### src/rtl/hood_mode_ctrl.sv
// hood_mode_ctrl: cooker-hood mode controller with fan levels, turbo, clean and cool-down timers.
// Ports: clk, buttom_rst (sync, active-high); sign_* single-cycle press pulses;
//   state (FSM code), fan_level, countdown (seconds left in timed states), light_on, reminder.
// Optional macro HOOD_REMINDER_EN adds the fan run-time accumulator that drives reminder.
module hood_mode_ctrl #(
  parameter int CLK_HZ        = 100000000,
  parameter int LEVELS        = 3,
  parameter int TURBO_SEC     = 60,
  parameter int CLEAN_SEC     = 180,
  parameter int COOL_SEC      = 30,
  parameter int RUN_LIMIT_SEC = 36000,
  localparam int FW           = $clog2(LEVELS + 2)
) (
  input  logic          clk,
  input  logic          buttom_rst,
  input  logic          sign_power,
  input  logic          sign_up,
  input  logic          sign_down,
  input  logic          sign_turbo,
  input  logic          sign_clean,
  input  logic          sign_light,
  output logic [2:0]    state,
  output logic [FW-1:0] fan_level,
  output logic [15:0]   countdown,
  output logic          light_on,
  output logic          reminder
);
  typedef enum logic [2:0] {
    S_OFF = 3'd0, S_STBY = 3'd1, S_RUN = 3'd2, S_TURBO = 3'd3, S_CLEAN = 3'd4, S_COOL = 3'd5
  } state_t;

  state_t         st_q, st_d;
  logic [FW-1:0]  fan_q, fan_d, rem_q, rem_d, lvl;
  logic [15:0]    cd_q, cd_d, cnt;
  logic [31:0]    presc_q, presc_d;
  logic           light_q, light_d, used_q, used_d;
  logic           tick, done, p_pw, p_cl, p_tb, p_up, p_dn, p_lt;

  // Only the highest-priority press of a cycle is seen; light needs a cycle with no other press.
  assign p_pw = sign_power;
  assign p_cl = sign_clean & ~sign_power;
  assign p_tb = sign_turbo & ~sign_power & ~sign_clean;
  assign p_up = sign_up & ~sign_power & ~sign_clean & ~sign_turbo;
  assign p_dn = sign_down & ~sign_power & ~sign_clean & ~sign_turbo & ~sign_up;
  assign p_lt = sign_light & ~(sign_power | sign_clean | sign_turbo | sign_up | sign_down);

  assign tick = presc_q == 32'(CLK_HZ - 1);
  assign done = tick && cd_q == 16'd1;

  always_comb begin
    st_d = st_q;
    lvl = fan_q;
    cnt = cd_q;
    used_d = used_q;
    rem_d = rem_q;
    case (st_q)
      S_OFF: if (p_pw) begin st_d = S_STBY; used_d = 1'b0; end
      S_STBY:
        if (p_pw) st_d = S_OFF;
        else if (p_cl) begin st_d = S_CLEAN; cnt = 16'(CLEAN_SEC); end
        else if (p_up) begin st_d = S_RUN; lvl = FW'(1); end
      S_RUN:
        if (p_pw) begin st_d = S_COOL; cnt = 16'(COOL_SEC); end
        else if (p_tb && !used_q) begin st_d = S_TURBO; cnt = 16'(TURBO_SEC); rem_d = fan_q; used_d = 1'b1; end
        else if (p_up) lvl = fan_q == FW'(LEVELS) ? fan_q : fan_q + FW'(1);
        else if (p_dn) begin
          if (fan_q == FW'(1)) st_d = S_STBY;
          else lvl = fan_q - FW'(1);
        end
      S_TURBO:
        if (p_pw) begin st_d = S_COOL; cnt = 16'(COOL_SEC); end
        else if (p_tb || done) begin st_d = S_RUN; lvl = rem_q; end
        else if (tick) cnt = cd_q - 16'd1;
      S_CLEAN:
        if (p_pw || done) st_d = S_STBY;
        else if (tick) cnt = cd_q - 16'd1;
      S_COOL:
        if (p_pw || done) st_d = S_OFF;
        else if (p_up) begin st_d = S_RUN; lvl = FW'(1); end
        else if (tick) cnt = cd_q - 16'd1;
      default: st_d = S_OFF;
    endcase
    fan_d = st_d == S_TURBO ? FW'(LEVELS + 1) : st_d == S_CLEAN ? FW'(LEVELS) :
            st_d == S_COOL ? FW'(1) : st_d == S_RUN ? lvl : '0;
    cd_d = (st_d == S_TURBO || st_d == S_CLEAN || st_d == S_COOL) ? cnt : 16'd0;
    light_d = st_d == S_OFF ? 1'b0 : (p_lt && st_q != S_OFF) ? ~light_q : light_q;
    // Restart the prescaler when a timed state is entered so its first second is full.
    presc_d = (st_d != st_q && (st_d == S_TURBO || st_d == S_CLEAN || st_d == S_COOL)) || tick ?
              32'd0 : presc_q + 32'd1;
  end

  always_ff @(posedge clk) begin
    if (buttom_rst) begin
      st_q <= S_OFF;
      fan_q <= '0;
      cd_q <= 16'd0;
      light_q <= 1'b0;
      presc_q <= 32'd0;
      used_q <= 1'b0;
      rem_q <= FW'(1);
    end else begin
      st_q <= st_d;
      fan_q <= fan_d;
      cd_q <= cd_d;
      light_q <= light_d;
      presc_q <= presc_d;
      used_q <= used_d;
      rem_q <= rem_d;
    end
  end

  assign state = st_q;
  assign fan_level = fan_q;
  assign countdown = cd_q;
  assign light_on = light_q;

`ifdef HOOD_REMINDER_EN
  logic [31:0] acc_q;
  logic        clean_done;
  assign clean_done = st_q == S_CLEAN && !p_pw && done;
  // Saturating count of seconds with the fan spinning; a finished clean cycle resets it.
  always_ff @(posedge clk) begin
    if (buttom_rst || clean_done) acc_q <= 32'd0;
    else if (tick && fan_q != '0 && acc_q != '1) acc_q <= acc_q + 32'd1;
  end
  assign reminder = acc_q >= 32'(RUN_LIMIT_SEC);
`else
  assign reminder = 1'b0;
`endif
endmodule

### config.mk
export PLATFORM = ihp-sg13g2
export DESIGN_NAME = hood_mode_ctrl
export DESIGN_NICKNAME = d
export VERILOG_FILES = /design/src/rtl/hood_mode_ctrl.sv
export SDC_FILE = /design/constraint.sdc
export NUM_CORES = 1
export LEC_CHECK = 0
export ABC_AREA = 1
export BUFFER_PORTS_ARGS = -buffer_cell sg13g2_buf_2
export CORE_UTILIZATION = 35
export CTS_BUF_LIST = sg13g2_buf_8
export DETAILED_ROUTE_END_ITERATION = 7
export SLEW_MARGIN = 15
export SYNTH_ARGS = -nofsm -noshare
export SYNTH_HDL_FRONTEND = slang
export SYNTH_SLANG_ARGS = --single-unit
### constraint.sdc
create_clock -name clk -period 4.3 [get_ports clk]
set_clock_uncertainty 0.2 [all_clocks]
set_input_delay 0.43 -clock clk [delete_from_list [all_inputs] [get_ports clk]]
set_output_delay 0.43 -clock clk [all_outputs]
set_load 0.02 [all_outputs]
==> key figures, run 1 <==
Outcome
  – Run status: finished, violations left
  – Failing checks: max-fanout violations

Power
  – Comb power frac: 0.033
  – Clock power share: 0.361
  – Net Sw Power: 0.190 mW
  – Static Leak: 629 nW
  – Sw Share: 0.153
  – Seq pwr share: 0.606
  – Maximum VDD drop: 1.84 mV
  – Internal power: 1.05 mW
  – Power Dens Cells: 170 nW/µm²

Global route
  – First-pass GRT wire length: 18500 µm
  – Vias in the first global route: 3211
  – GRT overflow: 0
  – GRT Total Usage: 0.0566
  – Largest net degree at the start of global routing: 17
  – Initial antenna violation count: 0

Worst setup path
  – Critical path type: reg2reg
  – Worst-path fanout max: 8
  – CP required: 4.19 ns
  – Buffers & Inverters on Critical Path: 3
  – RR Endpoint: presc_q[26]$_SDFF_PP0_
  – Crit path top cell by count: nand2_1
  – Critical Path End: presc_q[26]$_SDFF_PP0_
  – Origin of the worst setup path: presc_q[20]$_SDFF_PP0_
  – Crit end category: flop
  – CP cell instances: nand2_1 > nor2_1 > nand3_1 > nor4_1 > nand3_1 > o21ai_1 > nand2_1 > nand2_1 > inv_1 > a21oi_1 > nand2_1 > buf_1 > buf_1 > a21oi_1
  – Slowest CP cell: nand3_1
  – Startpoint types: flop
  – CP arrival: 2.33 ns
  – FF-to-FF Start: presc_q[20]$_SDFF_PP0_
  – WP depth: 14
  – Crit path largest cell delay: 0.25 ns
  – Worst R2R Setup Slack: 1.86 ns
  – Largest delay share family, worst path: simple AND/OR/NAND/NOR gates
  – Worst Reg-to-Reg Cells: 14

Clock network
  – Post-cts resize count: 0
  – CTS tree: done
  – H-tree depth: 4
  – CTS Buf Count: 17
  – Worst-skew pair later-pin latency: 0.22 ns
  – Root buffer cell: buf_8
  – Clock buffer depth: 2
  – CTS clk-pin slew, worst paths: 0.03 ns
  – # Post-CTS Setup Buffers: 0
  – Clk sinks: 59
  – Hold_buf cts: 0

STA
  – Pins over their slew limit: 0
  – Fmax: 409 MHz
  – Min Tclk post-route: 2.44 ns
  – Setup TNS: 0 ns
  – Crit share post-route: 0.568
  – Fin. Hold Viols: 0
  – RSZ-0062 raised after global routing: false
  – Measured slew at the worst slew-check pin: 0.314 ns
  – Final setup fails: 0
  – Max-slew headroom: 0.875
  – Pins over their fanout limit: 1

Logic synthesis
  – Synth Area per Inst: 13.5 µm²
  – Warnings from Yosys: 1
  – Count of cell types in the netlist: 29
  – Post-Syn Instances: 456
  – Netlist Area Pre-Place: 6170 µm²
  – Sequential fraction of the synthesis area: 0.468
  – Synthesis-stage register bit count: 59

Hold path
  – Hold/Removal Path Class: reg2reg
  – Worst hold stages: 1

Route
  – Vias: 3179
  – Detailed router's first-iteration violation count: 130
  – Vias per Instance: 5.60
  – Drc violations: 0
  – ANT nets after route: 0
  – DR pass1 iterations: 4
  – Wirelength, routed: 11200 µm
  – Post-DR wirelength/cell: 19.8 µm

Flow run
  – Max-cap violations: 0

Placement
  – Detailed placer's ending HPWL: 9030 µm
  – Number of I/O port buffers: 30
  – GP Congestion: 0.513

Layout
  – Area growth syn-to-layout: 18.4%
  – Diode count: 0
  – Final net count: 573
  – # fillers: 1085
  – Core Util, Final: 0.429
  – Share of layout cells above drive strength 1: 0.0986

Floorplanning
  – Tap cells: 0
  – Die Area: 28200 µm²
  – DIE WIDTH: 168 µm
  – Ports: 32
  – Effective utilization at floorplan: 0.362
  – Die height: 168 µm
  – CORE AREA: 17000 µm²
  – Rows: 34
==> through the flow <==
step           power (mW)  area, µm²  worst slack [ns]  hold WS, ns  cells
6_report             1.24       7310              1.86       0.0763    568
5_1_grt              1.28       7310              1.58        0.102    568
4_1_cts              1.25       7310              1.84       0.0813    568
3_5_place_dp        0.798       6880              1.83       0.0736    546
3_3_place_gp        0.798       6880              1.92       0.0781    546
2_1_floorplan       0.786       6590              2.18       0.0579    514
==> worst min-delay path by stage <==
stage,startpoint,end,slack (ns)
after floorplan,presc_q[0]$_SDFF_PP0_,presc_q[0]$_SDFF_PP0_,0.06
after global placement,presc_q[0]$_SDFF_PP0_,presc_q[0]$_SDFF_PP0_,0.08
after detailed placement,presc_q[0]$_SDFF_PP0_,presc_q[0]$_SDFF_PP0_,0.07
after CTS,presc_q[0]$_SDFF_PP0_,presc_q[0]$_SDFF_PP0_,0.08
after global routing,presc_q[0]$_SDFF_PP0_,presc_q[0]$_SDFF_PP0_,0.10
final,presc_q[0]$_SDFF_PP0_,presc_q[0]$_SDFF_PP0_,0.08
==> state kept, by name, summed over array words and instances (netlist names) <==
| register | count |
|---|---|
| light_on | 1 |
| used_q | 1 |
| rem_q | 3 |
| presc_q | 32 |
| state | 3 |
| countdown | 16 |
| fan_level | 3 |
==> cells in the mapped netlist <==
cell type,instances,area share
a21o_1,4,0.0082
a21oi_1,41,0.060
a221oi_1,1,0.0024
a22oi_1,5,0.0088
and2_1,6,0.0088
and4_1,1,0.0024
buf_1,7,0.0082
dfrbpq_1,59,0.47
inv_1,74,0.065
inv_2,1,0.0012
nand2_1,58,0.068
nand2_2,2,0.0035
nand2b_1,7,0.010
nand3_1,21,0.031
nand3b_1,7,0.014
nand4_1,14,0.025
nor2_1,70,0.082
nor2_2,1,0.0018
nor2b_1,1,0.0015
nor2b_2,1,0.0021
nor3_1,37,0.054
nor3_2,4,0.011
nor4_1,6,0.011
o21ai_1,14,0.021
or3_1,1,0.0021
tiehi,1,0.0012
tielo,1,0.0012
xnor2_1,7,0.016
xor2_1,4,0.0094
==> cell type report <==
class / count / area, µm² / area share
inverters: 75 / 410 / 0.0561
flip-flops and latches: 59 / 2890 / 0.396
multi-input cells: 313 / 2810 / 0.384
clock inverters: 5 / 27.2 / 0.00372
clock buffers: 17 / 401 / 0.0549
repair buffers: 39 / 337 / 0.0462
tie cells: 60 / 435 / 0.0596
==> layer usage <==
layer	track usage	wire length, µm
Metal5	0	0
Metal3	0.0907	4910
Metal2	0.141	6040
Metal4	0	293
==> cell families after synthesis <==
| family | synth area share |
|---|---|
| and+or+nand+nor | 0.328 |
| buffers and inverters | 0.0747 |
| AOI/OAI and AO/OA | 0.100 |
| DFF | 0.468 |
| xor gates and xnor gates | 0.0259 |
| other | 0.00235 |
==> power groups by stage <==
stage	clock network, mW	registers (mW)	logic [mW]
2_1_floorplan	0	0.759	0.0276
3_3_place_gp	0	0.758	0.0400
3_5_place_dp	0	0.758	0.0405
4_1_cts	0.458	0.752	0.0406
5_1_grt	0.484	0.752	0.0475
6_report	0.448	0.752	0.0411
==> cells in the final DEF (no fill, tap or decap) <==
cell      netlist  routed
nor2b_1         1       1
nor2_2          1       1
and4_1          1       1
tielo           1       1
buf_2           0      30
nor4_1          6       6
or3_1           1       1
and2_1          6       6
xor2_1          4       4
dfrbpq_1       59      59
nand2_2         2       2
o21ai_1        14      14
nor2b_2         1       1
tiehi           1      59
buf_8           0      17
nand3_1        21      21
nand2b_1        7       7
nand2_1        58      58
xnor2_1         7       7
a21oi_1        41      41
a22oi_1         5       5
a21o_1          4       4
nor2_1         70      70
a221oi_1        1       1
nand3b_1        7       7
nor3_2          4       4
inv_1          74      79
buf_1           7       9
inv_2           1       1
nor3_1         37      37
nand4_1        14      14
Power figures use the tool's default switching activity.
==> inputs of run 2 (changes only) <==
==> constraint.sdc (replaced) <==
create_clock -name clk -period 2.13 [get_ports clk]
set_clock_uncertainty 0.2 [all_clocks]
set_input_delay 0.213 -clock clk [delete_from_list [all_inputs] [get_ports clk]]
set_output_delay 0.213 -clock clk [all_outputs]
set_load 0.02 [all_outputs]
==> run 2 against run 1 <==
Compared with the run above: the run still ends with max-fanout violations unresolved; utilization up 2.7 points; first-iteration DRC count up 13%; via count up 4.3%; non-clock buffer count up 39; clock power up 100%; global-route usage up 0.22 points; wire length up 6.6%; largest cell class is now multi-input combinational cells; largest power group unchanged; highest routed layer unchanged.
==> key figures, run 2 (synthesis gave the netlist of run 1 again) <==
STA
  – Fmax: 478 MHz (+17%)
  – Min Tclk post-route: 2.09 ns (-0.349 ns)
  – WHS: 0.0623 ns (-0.0139 ns)
  – Pins over their fanout limit: 1 (unchanged)
  – Pins over their slew limit: 0 (unchanged)
  – Fin. Hold Viols: 0 (unchanged)
  – Max-slew headroom: 0.883 (+0.00845)
  – RSZ-0062 raised after global routing: true
  – Final setup fails: 0 (unchanged)
  – Crit share post-route: 0.983 (+0.415)
  – Slack of the critical path: 0.0364 ns (-1.82 ns)
  – Measured slew at the worst slew-check pin: 0.293 ns (-0.0212 ns)

Route
  – Drc violations: 0 (unchanged)
  – Wirelength, routed: 12000 µm (+6.6%)
  – Post-DR wirelength/cell: 19.7 µm (-0.27%)
  – Vias per Instance: 5.46 (-2.4%)
  – Detailed router's first-iteration violation count: 147 (+13%)
  – Vias: 3316 (+4.3%)
  – DR pass1 iterations: 4 (unchanged)
  – ANT nets after route: 0 (unchanged)

Worst setup path
  – Critical path type: reg2reg
  – Buffers & Inverters on Critical Path: 3 (unchanged)
  – Crit path largest cell delay: 0.21 ns (-0.04 ns)
  – Slowest CP cell: nand4_1
  – Crit end category: flop
  – Worst R2R Setup Slack: 0.04 ns (-1.82 ns)
  – CP cell instances: nand2_2 > nor3_2 > nand4_1 > buf_2 > nor3_2 > nand4_1 > nor3_2 > nand4_1 > buf_2 > nor3_2 > buf_8 > nand4_1 > a21oi_1
  – Startpoint types: flop
  – CP arrival: 1.99 ns (-0.34 ns)
  – Worst-path fanout max: 7 (-1)
  – CP required: 2.03 ns (-2.16 ns)
  – Largest delay share family, worst path: simple AND/OR/NAND/NOR gates

Power
  – Clock power share: 0.361 (about the same)
  – Power Dens Cells: 325 nW/µm² (+91%)
  – Seq pwr share: 0.601 (-0.005)
  – Internal power: 2.13 mW (+100%)
  – Comb power frac: 0.037 (+0.004)
  – Net Sw Power: 0.396 mW (+110%)
  – Tot Pwr: 2.52 mW (+100%)
  – Static Leak: 611 nW (-2.8%)
  – Maximum VDD drop: 5.30 mV (+190%)
  – Sw Share: 0.157 (+0.00403)

Placement
  – Detailed placer's ending HPWL: 9240 µm (+2.3%)
  – GP Congestion: 0.516 (+0.60%)
  – Dpl cells: 568 (+4.0%)
  – Placed Area: 7050 µm² (+2.4%)
  – Number of I/O port buffers: 30 (unchanged)
  – Placement Setup Slack: -0.0317 ns (-1.86 ns)

Clock network
  – CTS tree: done
  – Worst-skew pair later-pin latency: 0.22 ns (about the same)
  – H-tree depth: 4 (unchanged)
  – Clock buffer depth: 2 (unchanged)
  – CTS clk-pin slew, worst paths: 0.03 ns (about the same)
  – CTS Buf Count: 17 (unchanged)
  – Root buffer cell: buf_8
  – Clk sinks: 59 (unchanged)

Global route
  – First-pass GRT wire length: 19400 µm (+4.4%)
  – GRT overflow: 0 (unchanged)
  – Vias in the first global route: 3337 (+3.9%)
  – Largest net degree at the start of global routing: 17 (unchanged)
  – GRT Total Usage: 0.0588 (+0.00218)
  – Initial antenna violation count: 0 (unchanged)

Floorplanning
  – Die Area: 28200 µm² (unchanged)
  – CORE AREA: 17000 µm² (unchanged)
  – Tap cells: 0 (unchanged)
  – Effective utilization at floorplan: 0.362 (unchanged)
  – Die height: 168 µm (unchanged)
  – Rows: 34 (unchanged)
  – Ports: 32 (unchanged)
  – DIE WIDTH: 168 µm (unchanged)

Layout
  – Top reg by flops: presc_q
  – Share of layout cells above drive strength 1: 0.155 (+0.0563)
  – Commonest non-fill, non-tap cell in the layout: inv_1
  – Design area: 7770 µm² (+6.4%)
  – Area growth syn-to-layout: 26.0%
  – Largest register FFs: 32 (unchanged)
  – Finished Layout Cells: 607 (+6.9%)
  – Final net count: 612 (+6.8%)
  – Diode count: 0 (unchanged)
  – # fillers: 1034 (-4.7%)
  – Commonest cells after routing, fill and taps aside: inv_1 (74), nor2_1 (64), tiehi (59)

Flow run
  – Max-cap violations: 0 (unchanged)

Outcome
  – Run status: finished, violations left
  – Failing checks: max-fanout violations

Hold path
  – Hold/Removal Path Class: reg2reg
-- run 2: cell types whose count changed in the layout (fill, tap and decap cells not counted), moves of 6 or more --
cell    change
buf_2       +7
buf_1      +28
nor2_2      +6
nor2_1      -6
-- run 2: path summary, 6_finish.rpt --
| check | from | to | cells after the start |
|---|---|---|---|
| worst max-delay path | presc_q[1]$_SDFF_PP0_ | presc_q[29]$_SDFF_PP0_ | 13 |
| worst min-delay path | presc_q[0]$_SDFF_PP0_ | presc_q[0]$_SDFF_PP0_ | 1 |
| worst max register to register | presc_q[1]$_SDFF_PP0_ | presc_q[29]$_SDFF_PP0_ | 13 |
| worst min register to register | presc_q[0]$_SDFF_PP0_ | presc_q[0]$_SDFF_PP0_ | 1 |
-- run 2: timing repair --
| action | 4_1_cts | 5_1_grt |
|---|---|---|
| pin swaps | 1 | 16 |
| setup endpoints to repair | 36 | 44 |
| setup buffers | 1 | 15 |
| resized for setup | 1 | 34 |
| hold buffers | 1 | 0 |
| endpoints found under the hold margin | 3 | 0 |
-- run 2: power groups by stage --
stage / sequential [mW] / clock (mW) / combinational (mW)
after CTS: 1.52 / 0.927 / 0.0892
after detailed placement: 1.53 / 0 / 0.0877
final: 1.52 / 0.912 / 0.0941
after global routing: 1.52 / 0.982 / 0.107
after global placement: 1.53 / 0 / 0.0865
after floorplan: 1.53 / 0 / 0.0557
-- run 2: cell type report --
type,instances,area (µm²),share of cell area
clock buffer,17,401,0.0516
tie,60,435,0.0560
timing repair buffer,78,673,0.0866
multi-input combinational,313,2920,0.376
clock inverter,5,27.2,0.00350
sequential,59,2900,0.373
inverter,75,419,0.0539
-- run 2: per-stage QoR --
stage / util / setup TNS (ns)
floorplan: - / 0
global placement: 0.414 / 0
detailed placement: 0.414 / -0.203
CTS: 0.441 / 0
global route: 0.457 / -0.591
finish: 0.457 / 0
-- run 2: per-layer routing --
layer,global-route usage,vias to the layer above,wire (µm)
Metal1,-,1782,-
Metal2,0.148,1474,6680
Metal3,0.0929,60,5060
Metal4,0.000162,0,244
Metal5,0,-,0
==> inputs of run 3 (changes only) <==
--- a/config.mk
+++ b/config.mk
@@ -5,12 +5,12 @@
 export SDC_FILE = /design/constraint.sdc
 export NUM_CORES = 1
 export LEC_CHECK = 0
-export ABC_AREA = 1
+export ABC_AREA = 0
 export BUFFER_PORTS_ARGS = -buffer_cell sg13g2_buf_2
 export CORE_UTILIZATION = 35
 export CTS_BUF_LIST = sg13g2_buf_8
 export DETAILED_ROUTE_END_ITERATION = 7
-export SLEW_MARGIN = 15
+export SLEW_MARGIN = 20
 export SYNTH_ARGS = -nofsm -noshare
 export SYNTH_HDL_FRONTEND = slang
 export SYNTH_SLANG_ARGS = --single-unit
==> run 3 against run 2 <==
Compared with the run above: the flow still finishes with violations (max-fanout violations); wire length shrank 2.4%; clock power grew 0.7%; worst hold slack gained 0.039 ns; register-to-register slack gained 0.11 ns; critical path type unchanged; highest routed layer unchanged.
==> key figures, run 3 <==
Outcome
  – Run status: finished, violations left
  – Failing checks: max-fanout violations

Worst setup path
  – Worst-path fanout max: 6 (-1)
  – Slowest CP cell: nor4_2
  – CP required: 2.03 ns (about the same)
  – Startpoint types: flop
  – Crit end category: flop
  – Crit path largest cell delay: 0.24 ns (+0.03 ns)
  – CP cell instances: and4_2 > nand3_1 > nor4_2 > buf_1 > nand2b_1 > buf_1 > or4_1 > nor2_1 > xnor2_1 > nor2_1
  – CP arrival: 1.89 ns (-0.10 ns)
  – Critical path type: reg2reg

Route
  – Drc violations: 0 (unchanged)
  – Wirelength, routed: 11700 µm (-2.4%)
  – Vias: 3079 (-7.1%)
  – Vias per Instance: 5.82 (+6.5%)
  – DR pass1 iterations: 4 (unchanged)
  – ANT nets after route: 0 (unchanged)
  – Detailed router's first-iteration violation count: 118 (-20%)
  – Post-DR wirelength/cell: 22.1 µm (+12%)

Global route
  – Routing usage on Metal3: 0.0957 (+0.00282)
  – Busiest layer in global routing: Metal2
  – Largest net degree at the start of global routing: 17 (unchanged)
  – Metal2 usage in global routing: 0.145 (-0.00311)
  – Grt Metal4 use: 0 (-0.000162)
  – First-pass GRT wire length: 19100 µm (-1.1%)
  – GRT overflow: 0 (unchanged)
  – GRT Total Usage: 0.0589 (+0.000111)
  – Initial antenna violation count: 0 (unchanged)
  – Vias in the first global route: 3186 (-4.5%)

Floorplanning
  – DIE WIDTH: 168 µm (+0.35%)
  – CORE AREA: 17100 µm² (+0.36%)
  – Tap cells: 0 (unchanged)
  – Ports: 32 (unchanged)
  – Effective utilization at floorplan: 0.364 (+0.00188)
  – Rows: 34 (unchanged)
  – Die Area: 28300 µm² (+0.70%)
  – Die height: 168 µm (+0.35%)

Logic synthesis
  – Ys flop type: dfrbpq_1
  – Commonest cells in the netlist: dfrbpq_1 (59), nor3_1 (36), nand2_1 (30)
  – Count of cell types in the netlist: 31 (+6.9%)
  – Synth Area per Inst: 15.9 µm² (+18%)
  – Share of the synthesized area in the top cell type: 0.464 (-0.00410)
  – Warnings from Yosys: 1 (unchanged)
  – Sequential fraction of the synthesis area: 0.464 (-0.00410)
  – Yosys top cell by area: dfrbpq_1
  – Netlist Area Pre-Place: 6230 µm² (+0.88%)
  – Synthesis-stage register bit count: 59 (unchanged)
  – Post-Syn Instances: 391 (-14%)
  – Largest cells by area after synthesis: dfrbpq_1 (46%), xor2_1 (5.6%), nor3_1 (5.2%), xnor2_1 (4.9%), nor4_1 (4.7%)
  – Most common cell in the synthesized netlist: dfrbpq_1

Clock network
  – CTS Buf Count: 17 (unchanged)
  – Root buffer cell: buf_8
  – CTS tree: done
  – Clk sinks: 59 (unchanged)
  – Worst-skew pair later-pin latency: 0.22 ns (about the same)
  – Clock buffer depth: 2 (unchanged)
  – H-tree depth: 4 (unchanged)
  – CTS clk-pin slew, worst paths: 0.03 ns (about the same)

Power
  – Power Dens Cells: 330 nW/µm² (+1.7%)
  – Static Leak: 617 nW (+1.0%)
  – Maximum VDD drop: 7.31 mV (+38%)

Layout
  – Design area: 7640 µm² (-1.7%)
  – Largest register FFs: 32 (unchanged)
  – Top reg by flops: presc_q
  – Area growth syn-to-layout: 22.7%
  – Commonest cells after routing, fill and taps aside: tiehi (59), dfrbpq_1 (56), buf_1 (39)
  – Final net count: 534 (-13%)
  – Diode count: 0 (unchanged)
  – Finished Layout Cells: 529 (-13%)
  – Share of layout cells above drive strength 1: 0.127 (-0.0282)
  – Commonest non-fill, non-tap cell in the layout: tiehi

STA
  – Fmax: 504 MHz (+5.4%)
  – Final setup fails: 0 (unchanged)
  – RSZ-0062 raised after global routing: false
  – Min Tclk post-route: 1.99 ns (-0.108 ns)
  – Pins over their fanout limit: 1 (unchanged)
  – Pins over their slew limit: 0 (unchanged)
  – Setup TNS: 0 ns (unchanged)
  – Crit share post-route: 0.932 (-0.0508)
  – Fin. Hold Viols: 0 (unchanged)
  – Measured slew at the worst slew-check pin: 0.388 ns (+0.0948 ns)
  – Max-slew headroom: 0.845 (-0.0378)

Flow run
  – Max-cap violations: 0 (unchanged)

Placement
  – Dpl cells: 496 (-13%)
  – GP Congestion: 0.491 (-4.8%)
  – Detailed placer's ending HPWL: 8970 µm (-2.9%)
  – Placed Area: 7070 µm² (+0.31%)
  – Number of I/O port buffers: 30 (unchanged)

Hold path
  – Hold/Removal Path Class: reg2reg
run 3: stage by stage:
| stage | power (mW) | setup slack (ns) | hold slack (ns) | util |
|---|---|---|---|---|
| 3_3_place_gp | 1.61 | 0.136 | 0.0948 | 0.414 |
| 5_1_grt | 2.61 | 0.00950 | 0.119 | 0.447 |
| 3_5_place_dp | 1.61 | 0.0596 | 0.0972 | 0.414 |
| 4_1_cts | 2.54 | 0.0332 | 0.105 | 0.440 |
| 2_1_floorplan | 1.59 | 0.253 | 0.0743 | - |
| 6_report | 2.52 | 0.145 | 0.101 | 0.447 |
run 3: power by group:
| group | switching, mW | internal (mW) | total [mW] |
|---|---|---|---|
| Sequential | 0.00665 | 1.51 | 1.52 |
| Combinational | 0.0587 | 0.0303 | 0.0890 |
| Clock | 0.331 | 0.586 | 0.918 |
run 3: worst max-delay path: cells and delay by family, from the launching register on:
family                 cells  cell delay, ns
buffers and inverters      2            0.33
XOR/XNOR                   1            0.10
flip-flops                 1            0.22
AND/OR/NAND/NOR            7            1.02
run 3: layout make-up:
class | instances | area [µm²]
flip-flops and latches | 59 | 2900
clock buffers | 17 | 401
inverters | 13 | 70.8
repair buffers | 77 | 670
clock inverters | 5 | 27.2
multi-input cells | 298 | 3140
fillers | 1058 | 9450
tie cells | 60 | 435
run 3: final timing paths:
| kind | cells past startpoint | startpoint | to | slack, ns |
|---|---|---|---|---|
| setup reg to reg | 10 | presc_q[15]$_SDFF_PP0_ | countdown[14]$_SDFFE_PP0P_ | 0.14 |
| hold / removal | 2 | rem_q[1]$_SDFFE_PP0P_ | rem_q[1]$_SDFFE_PP0P_ | 0.10 |
| hold reg to reg | 2 | rem_q[1]$_SDFFE_PP0P_ | rem_q[1]$_SDFFE_PP0P_ | 0.10 |
| setup / recovery | 10 | presc_q[15]$_SDFF_PP0_ | countdown[14]$_SDFFE_PP0P_ | 0.14 |
run 3: cells by family after synthesis:
family / Yosys count / synth area share
simple gates: 200 / 0.306
flops: 59 / 0.464
other cells: 2 / 0.00233
xor+xnor: 45 / 0.105
buf+inv: 32 / 0.0347
compound gates: 53 / 0.0880
run 3: what timing repair did:
action	4_1_cts	5_1_grt
setup buffers	0	10
hold buffers	1	0
setup endpoints to repair	0	41
resized for setup	0	9
hold endpoints to repair	3	0
run 3: metal layers:
metal / vias up / wire length, µm
Metal4: 0 / 319
Metal1: 1648 / -
Metal2: 1370 / 6090
Metal3: 61 / 5280
Metal5: - / 0
